--- config.mk ---
export PLATFORM = ihp-sg13g2
export DESIGN_NAME = countdown_ctrl_flat
export DESIGN_NICKNAME = d
export VERILOG_FILES = /design/src/rtl/countdown_pkg.sv /design/src/rtl/countdown_ctrl_if.sv /design/src/rtl/countdown_ctrl_tick_prescaler.sv /design/src/rtl/countdown_ctrl.sv /design/src/flat_wrapper.sv
export SDC_FILE = /design/constraint.sdc
export NUM_CORES = 1
export LEC_CHECK = 0
export BUFFER_PORTS_ARGS = -buffer_cell sg13g2_buf_1
export CAP_MARGIN = 20
export CORE_MARGIN = 17
export CORE_UTILIZATION = 49
export CTS_CLUSTER_DIAMETER = 100
export DETAILED_ROUTE_END_ITERATION = 8
export PLACE_DENSITY = 0.73
export REMOVE_ABC_BUFFERS = 1
export SLEW_MARGIN = 20
export SYNTH_ARGS = -nofsm -noshare
export SYNTH_HDL_FRONTEND = slang
export SYNTH_SLANG_ARGS = --single-unit
--- constraint.sdc ---
create_clock -name Clk_O -period 1.7 [get_ports Clk_O]
set_clock_uncertainty 0.15 [all_clocks]
set_input_delay 0.085 -clock Clk_O [delete_from_list [all_inputs] [get_ports Clk_O]]
set_output_delay 0.085 -clock Clk_O [all_outputs]
set_load 0.1 [all_outputs]
--- src/rtl/countdown_pkg.sv ---
// Shared types for the countdown game timer: FSM state encoding.
package countdown_pkg;

   typedef enum logic [1:0] {
      ST_IDLE    = 2'b00,
      ST_RUN     = 2'b01,
      ST_PAUSE   = 2'b10,
      ST_EXPIRED = 2'b11
   } state_e;

endpackage

--- src/rtl/countdown_ctrl_if.sv ---
// Command/status bundle between game logic (master) and the countdown controller (slave).
interface countdown_ctrl_if #(
   parameter int unsigned TIME_W = 8
) ();

   logic              Load;
   logic [TIME_W-1:0] Load_Val;
   logic              Start;
   logic              Pause;
   logic              Tick;
   logic              Done;
   logic [TIME_W-1:0] Remain;
   logic              Running;
   logic              Paused;
   logic              Expired;
   logic              Half;

   modport master (
      output Load, Load_Val, Start, Pause,
      input  Tick, Done, Remain, Running, Paused, Expired, Half
   );

   modport slave (
      input  Load, Load_Val, Start, Pause,
      output Tick, Done, Remain, Running, Paused, Expired, Half
   );

endinterface

--- src/rtl/countdown_ctrl_tick_prescaler.sv ---
// Programmable timebase: counts enabled cycles and flags the last cycle of each DIV-cycle period.
module tick_prescaler #(
   parameter int unsigned DIV   = 50000000,
   parameter int unsigned CNT_W = 26
) (
   input  logic             Clk_O,
   input  logic             Clear,
   input  logic             en,
   input  logic             rst_cnt,
   output logic [CNT_W-1:0] pre,
   output logic             wrap
);

   localparam logic [CNT_W-1:0] PreMax = CNT_W'(DIV - 1);

   logic [CNT_W-1:0] pre_q, pre_d;

   assign wrap = en && (pre_q == PreMax);
   assign pre  = pre_q;

   always_comb begin
      pre_d = pre_q;
      if (rst_cnt || wrap) begin
         pre_d = '0;
      end else if (en) begin
         pre_d = pre_q + 1'b1;
      end
   end

   always_ff @(posedge Clk_O) begin
      if (Clear) begin
         pre_q <= '0;
      end else begin
         pre_q <= pre_d;
      end
   end

endmodule

--- src/rtl/countdown_ctrl.sv ---
// Game-timer controller: loadable seconds countdown sequenced over a prescaler timebase.
module countdown_ctrl
   import countdown_pkg::*;
#(
   parameter int unsigned DIV    = 50000000,
   parameter int unsigned CNT_W  = 26,
   parameter int unsigned TIME_W = 8
) (
   input  logic             Clk_O,
   input  logic             Clear,
   countdown_ctrl_if.slave  bus
);

   localparam logic [CNT_W-1:0]  HalfDiv = CNT_W'(DIV / 2);
   localparam logic [TIME_W-1:0] OneSec  = TIME_W'(1);

   state_e            state_q, state_d;
   logic [TIME_W-1:0] remain_q, remain_d;
   logic              tick_q, tick_d;
   logic              done_q, done_d;

   logic [CNT_W-1:0]  pre;
   logic              wrap;
   logic              en;
   logic              rst_cnt;

   assign en = (state_q == ST_RUN);

   tick_prescaler #(
      .DIV   (DIV),
      .CNT_W (CNT_W)
   ) u_prescaler (
      .Clk_O   (Clk_O),
      .Clear   (Clear),
      .en      (en),
      .rst_cnt (rst_cnt),
      .pre     (pre),
      .wrap    (wrap)
   );

   always_comb begin
      state_d  = state_q;
      remain_d = remain_q;
      rst_cnt  = 1'b0;
      tick_d   = wrap;
      done_d   = 1'b0;

      unique case (state_q)
         ST_IDLE: begin
            // Load beats a simultaneous Start.
            if (bus.Load) begin
               remain_d = bus.Load_Val;
               rst_cnt  = 1'b1;
            end else if (bus.Start && (remain_q != '0)) begin
               state_d = ST_RUN;
               rst_cnt = 1'b1;
            end
         end

         ST_RUN: begin
            if (wrap && (remain_q != '0)) begin
               remain_d = remain_q - 1'b1;
            end
            // Reaching zero on the wrap edge takes precedence over a pause request.
            if (wrap && (remain_q == OneSec)) begin
               done_d  = 1'b1;
               state_d = ST_EXPIRED;
            end else if (bus.Pause) begin
               state_d = ST_PAUSE;
            end
         end

         ST_PAUSE: begin
            if (bus.Start) begin
               state_d = ST_RUN;
            end
         end

         ST_EXPIRED: begin
            rst_cnt  = 1'b1;
            remain_d = '0;
            if (bus.Load) begin
               state_d  = ST_IDLE;
               remain_d = bus.Load_Val;
            end
         end

         default: begin
            state_d = ST_IDLE;
         end
      endcase
   end

   always_ff @(posedge Clk_O) begin
      if (Clear) begin
         state_q  <= ST_IDLE;
         remain_q <= '0;
         tick_q   <= 1'b0;
         done_q   <= 1'b0;
      end else begin
         state_q  <= state_d;
         remain_q <= remain_d;
         tick_q   <= tick_d;
         done_q   <= done_d;
      end
   end

   assign bus.Tick    = tick_q;
   assign bus.Done    = done_q;
   assign bus.Remain  = remain_q;
   assign bus.Running = (state_q == ST_RUN);
   assign bus.Paused  = (state_q == ST_PAUSE);
   assign bus.Expired = (state_q == ST_EXPIRED);
   assign bus.Half    = ((state_q == ST_RUN) || (state_q == ST_PAUSE)) && (pre < HalfDiv);

endmodule

--- src/flat_wrapper.sv ---
// flat-port wrapper written by rule: the top's interface ports become plain ports
module countdown_ctrl_flat import countdown_pkg::*;
#(
   parameter int unsigned DIV    = 50000000,
   parameter int unsigned CNT_W  = 26,
   parameter int unsigned TIME_W = 8
)
  (Clk_O, Clear, bus_Load, bus_Load_Val, bus_Start, bus_Pause, bus_Tick, bus_Done, bus_Remain, bus_Running, bus_Paused, bus_Expired, bus_Half);
  countdown_ctrl_if #(.TIME_W(TIME_W)) bus_i ();
  input  logic Clk_O;
  input  logic Clear;
  input wire logic [$bits(bus_i.Load)-1:0] bus_Load;
  input wire logic [$bits(bus_i.Load_Val)-1:0] bus_Load_Val;
  input wire logic [$bits(bus_i.Start)-1:0] bus_Start;
  input wire logic [$bits(bus_i.Pause)-1:0] bus_Pause;
  output wire logic [$bits(bus_i.Tick)-1:0] bus_Tick;
  output wire logic [$bits(bus_i.Done)-1:0] bus_Done;
  output wire logic [$bits(bus_i.Remain)-1:0] bus_Remain;
  output wire logic [$bits(bus_i.Running)-1:0] bus_Running;
  output wire logic [$bits(bus_i.Paused)-1:0] bus_Paused;
  output wire logic [$bits(bus_i.Expired)-1:0] bus_Expired;
  output wire logic [$bits(bus_i.Half)-1:0] bus_Half;
  assign bus_i.Load = bus_Load;
  assign bus_i.Load_Val = bus_Load_Val;
  assign bus_i.Start = bus_Start;
  assign bus_i.Pause = bus_Pause;
  assign bus_Tick = bus_i.Tick;
  assign bus_Done = bus_i.Done;
  assign bus_Remain = bus_i.Remain;
  assign bus_Running = bus_i.Running;
  assign bus_Paused = bus_i.Paused;
  assign bus_Expired = bus_i.Expired;
  assign bus_Half = bus_i.Half;
  countdown_ctrl #(.DIV(DIV), .CNT_W(CNT_W), .TIME_W(TIME_W)) u_core (.Clk_O(Clk_O), .Clear(Clear), .bus(bus_i));
endmodule
==> run metrics <==
most used cell along the critical path=nor4_2; PortBufs=26; delay-heaviest family, CP=simple AND/OR/NAND/NOR gates; switching pwr=0.000429 W; pin count of the biggest net entering global routing=9; Synth area leaders=dfrbpq_1 (48%), nor2_1 (7.7%), xor2_1 (4.9%); crit-path cells=nor4_2 > nand4_1 > buf_2 > nor4_2 > a21oi_1 > buf_4 > and2_1 > nor3_1; layout cell share with drive strength beyond 1=6.27%; Crit-path slowest cell=dfrbpq_1; Worst Tran Pin Value=425 ps; register area share after synthesis=48.0%; Sw Ratio=21.9%; WHS=9.74 ps; crit-path max FO=8; Synth-to-Final Area Change=24.4%; vias in the first global route=1955; post-synthesis compound-gate area fraction=8.93%; initial antenna violation count=0; worst hold path type=in2reg; CTS sink cnt=38; Die Y=123 µm; Worst setup EP type=flip-flop; vias post-DR=between 1.5k and 2k; antenna-violating nets left=0; grt total ovfl=0; Yosys cell types=29; depth of the CTS H-tree=3; CP arrival=around 1500 ps; die area=approximately 0.015 mm²; mux contribution to synthesized area=less than 1%; Internal Power=0.00152 W; Comb power frac=between 10% and 20%; first-pass GRT wire length=11.8 mm; starting density of the core=50.5%; Max IR drop VDD=4130 µV; power density cells=just over 400 mW/mm²; DRC errors left=0; Synth Instances=246; Skew-Pair Late Insertion Delay=about 230 ps; antenna cell count=0; total core area=0.00768 mm²; final setup fails=0; final hold vios=0; Worst Setup Path Type=reg2reg; fin nets=364; leakage power=193 nW; clk root buf=buf_4; outcome=completed; vias per cell=5.48; top cell type's share of synthesized area=a little under half; Max Fclk=626 MHz; post-route cell area=0.00482 mm²; clock power share=20.7%; Critical path origin=u_core.u_prescaler.pre[8]; reg2reg start=u_core.u_prescaler.pre[8]; area leader, netlist=dfrbpq_1; Mapped Area=0.00388 mm²; WL final=about 7 mm; Data required, critical path=around 1600 ps; Post-DP HPWL=5.40 mm; CP peak stage delay=230 ps; Tmin final=1600 ps; dpl cell area=approximately 0.0045 mm²; Slew headroom=83.0%; main combinational cell family by area after synthesis=simple AND/OR/NAND/NOR gates; die width=123 µm; crit share post-route=between 90% and 100%; DR pass1 iterations=4; tap cells=0; WL Metal2=3.98 mm; Worst-path clk slew=50 ps; row count=23; Top Ports=27; Syn Area/Cell=between 15 and 20 µm²; max-fanout violation count=0; Synth Warn #=1; simple-gate share of the synthesized area=29.8%; routed len/inst=20.1 µm; WP buf/inv=2; post-synthesis xor/xnor area fraction=9.35%; drt initial violations=74; CTS tree=done; Reg power frac=64.0%; Setup crit start kind=flip-flop; TritonCTS buffer count=9; max cap viols=0; Metal3 Routed Length=2.97 mm; clock buffer depth=2; Total GRT Usage=6.72%; RePlAce Congestion=0.524; hold path start=bus_Load_Val[6]; fin. max-slew vios=0; Yosys reg bits=38; Metal4 WL=slightly below 90 µm
==> sequential cells by signal (all words and copies together) (netlist names) <==
name                    cells
u_core.bus.Done             1
u_core.bus.Tick             1
u_core.bus.Remain           8
u_core.u_prescaler.pre     26
u_core.state_q              2
==> worst paths after layout <==
path | to | slack, ps | cells past startpoint
max | u_core.bus.Remain[0] | 100 | 8
min | u_core.bus.Remain[6] | 10 | 4
max reg2reg | u_core.bus.Remain[0] | 100 | 8
min reg2reg | u_core.u_prescaler.pre[2] | 180 | 2
==> cell usage in the layout, fill, tap and decap left out, types with 3 or more instances in the layout <==
| cell | n |
|---|---|
| a21oi_1 | 18 |
| buf_1 | 47 |
| buf_2 | 6 |
| buf_4 | 10 |
| and2_1 | 6 |
| nor3_1 | 13 |
| xnor2_1 | 12 |
| nand3_1 | 13 |
| tiehi | 38 |
| dfrbpq_1 | 38 |
| nand2_1 | 15 |
| nor4_2 | 5 |
| inv_1 | 13 |
| nand4_1 | 12 |
| nor2_1 | 41 |
| nand2b_1 | 5 |
| o21ai_1 | 8 |
| dlygate4sd3_1 | 9 |
| a22oi_1 | 5 |
| or2_1 | 7 |
| xor2_1 | 13 |
| a221oi_1 | 3 |
==> power groups by stage <==
stage | logic (W) | clock network (W) | registers, W
after floorplan | 0.000136 | 0 | 0.00133
after global placement | 0.000276 | 0 | 0.00127
after detailed placement | 0.000278 | 0 | 0.00127
after CTS | 0.000291 | 0.000417 | 0.00125
after global routing | 0.000324 | 0.000449 | 0.00125
final | 0.000298 | 0.000405 | 0.00125
==> synthesized netlist by cell type <==
cell	n
xnor2_1	12
nor3_1	13
nand2b_1	5
and2_1	6
buf_1	6
tiehi	1
or4_1	1
xor2_1	13
mux2_1	1
nand3b_1	2
nor2b_1	2
a21oi_1	18
and3_1	2
nor4_2	3
inv_1	11
a22oi_1	5
nor2_1	41
buf_8	1
dfrbpq_1	38
nor4_1	4
nand4_1	12
or2_1	7
nand2_1	15
or3_1	1
and4_1	1
o21ai_1	8
nand3_1	13
a21o_1	1
a221oi_1	3
==> area by class of cell <==
class                           count  area (µm²)
Clock buffer                        9         131
Inverter                           11        59.9
Fill cell                         432        2850
Tie cell                           38         276
Multi-Input combinational cell    189        1910
Sequential cell                    38        1860
Clock inverter                      2        10.9
Timing Repair Buffer               64         581
==> layer usage <==
layer	track usage, %	part of all wire [%]	up-vias
Metal1	-	-	1054
Metal2	17.7	56	845
Metal3	10.2	42	21
Metal4	0	1.3	2
Metal5	0	0.31	-
==> repair_timing <==
item	CTS	global route
hold buffers	9	0
gates resized for setup	0	6
endpoints found under the hold margin	8	0
setup buffers	0	4
setup endpoints to repair	0	32
==> kinds of logic after synthesis <==
| kind of cell | Yosys count |
|---|---|
| AO/OA/AOI/OAI | 35 |
| other | 1 |
| multiplexers | 1 |
| XOR/XNOR | 25 |
| buffers and inverters | 18 |
| AND/OR/NAND/NOR | 128 |
| flip-flops | 38 |
==> worst register-to-register path: cells and delay by family (launching register included) <==
family,cells,stage delay [ps]
AND/OR/NAND/NOR,5,640
AO/OA/AOI/OAI,1,190
buffers and inverters,2,260
flip-flops,1,230
==> stage by stage <==
stage                     util [%]  setup slack (ps)  TNS, ps  power [W]  instances
after detailed placement      58.2              31.5        0    0.00154        327
after global routing          62.8             -14.1    -26.9    0.00202        351
after floorplan                  -              -293    -2790    0.00146        276
final                         62.8               104        0    0.00195        351
after CTS                     61.9              7.84        0    0.00196        347
after global placement        58.2               129        0    0.00154        327
(Power assumes the default switching activity.)
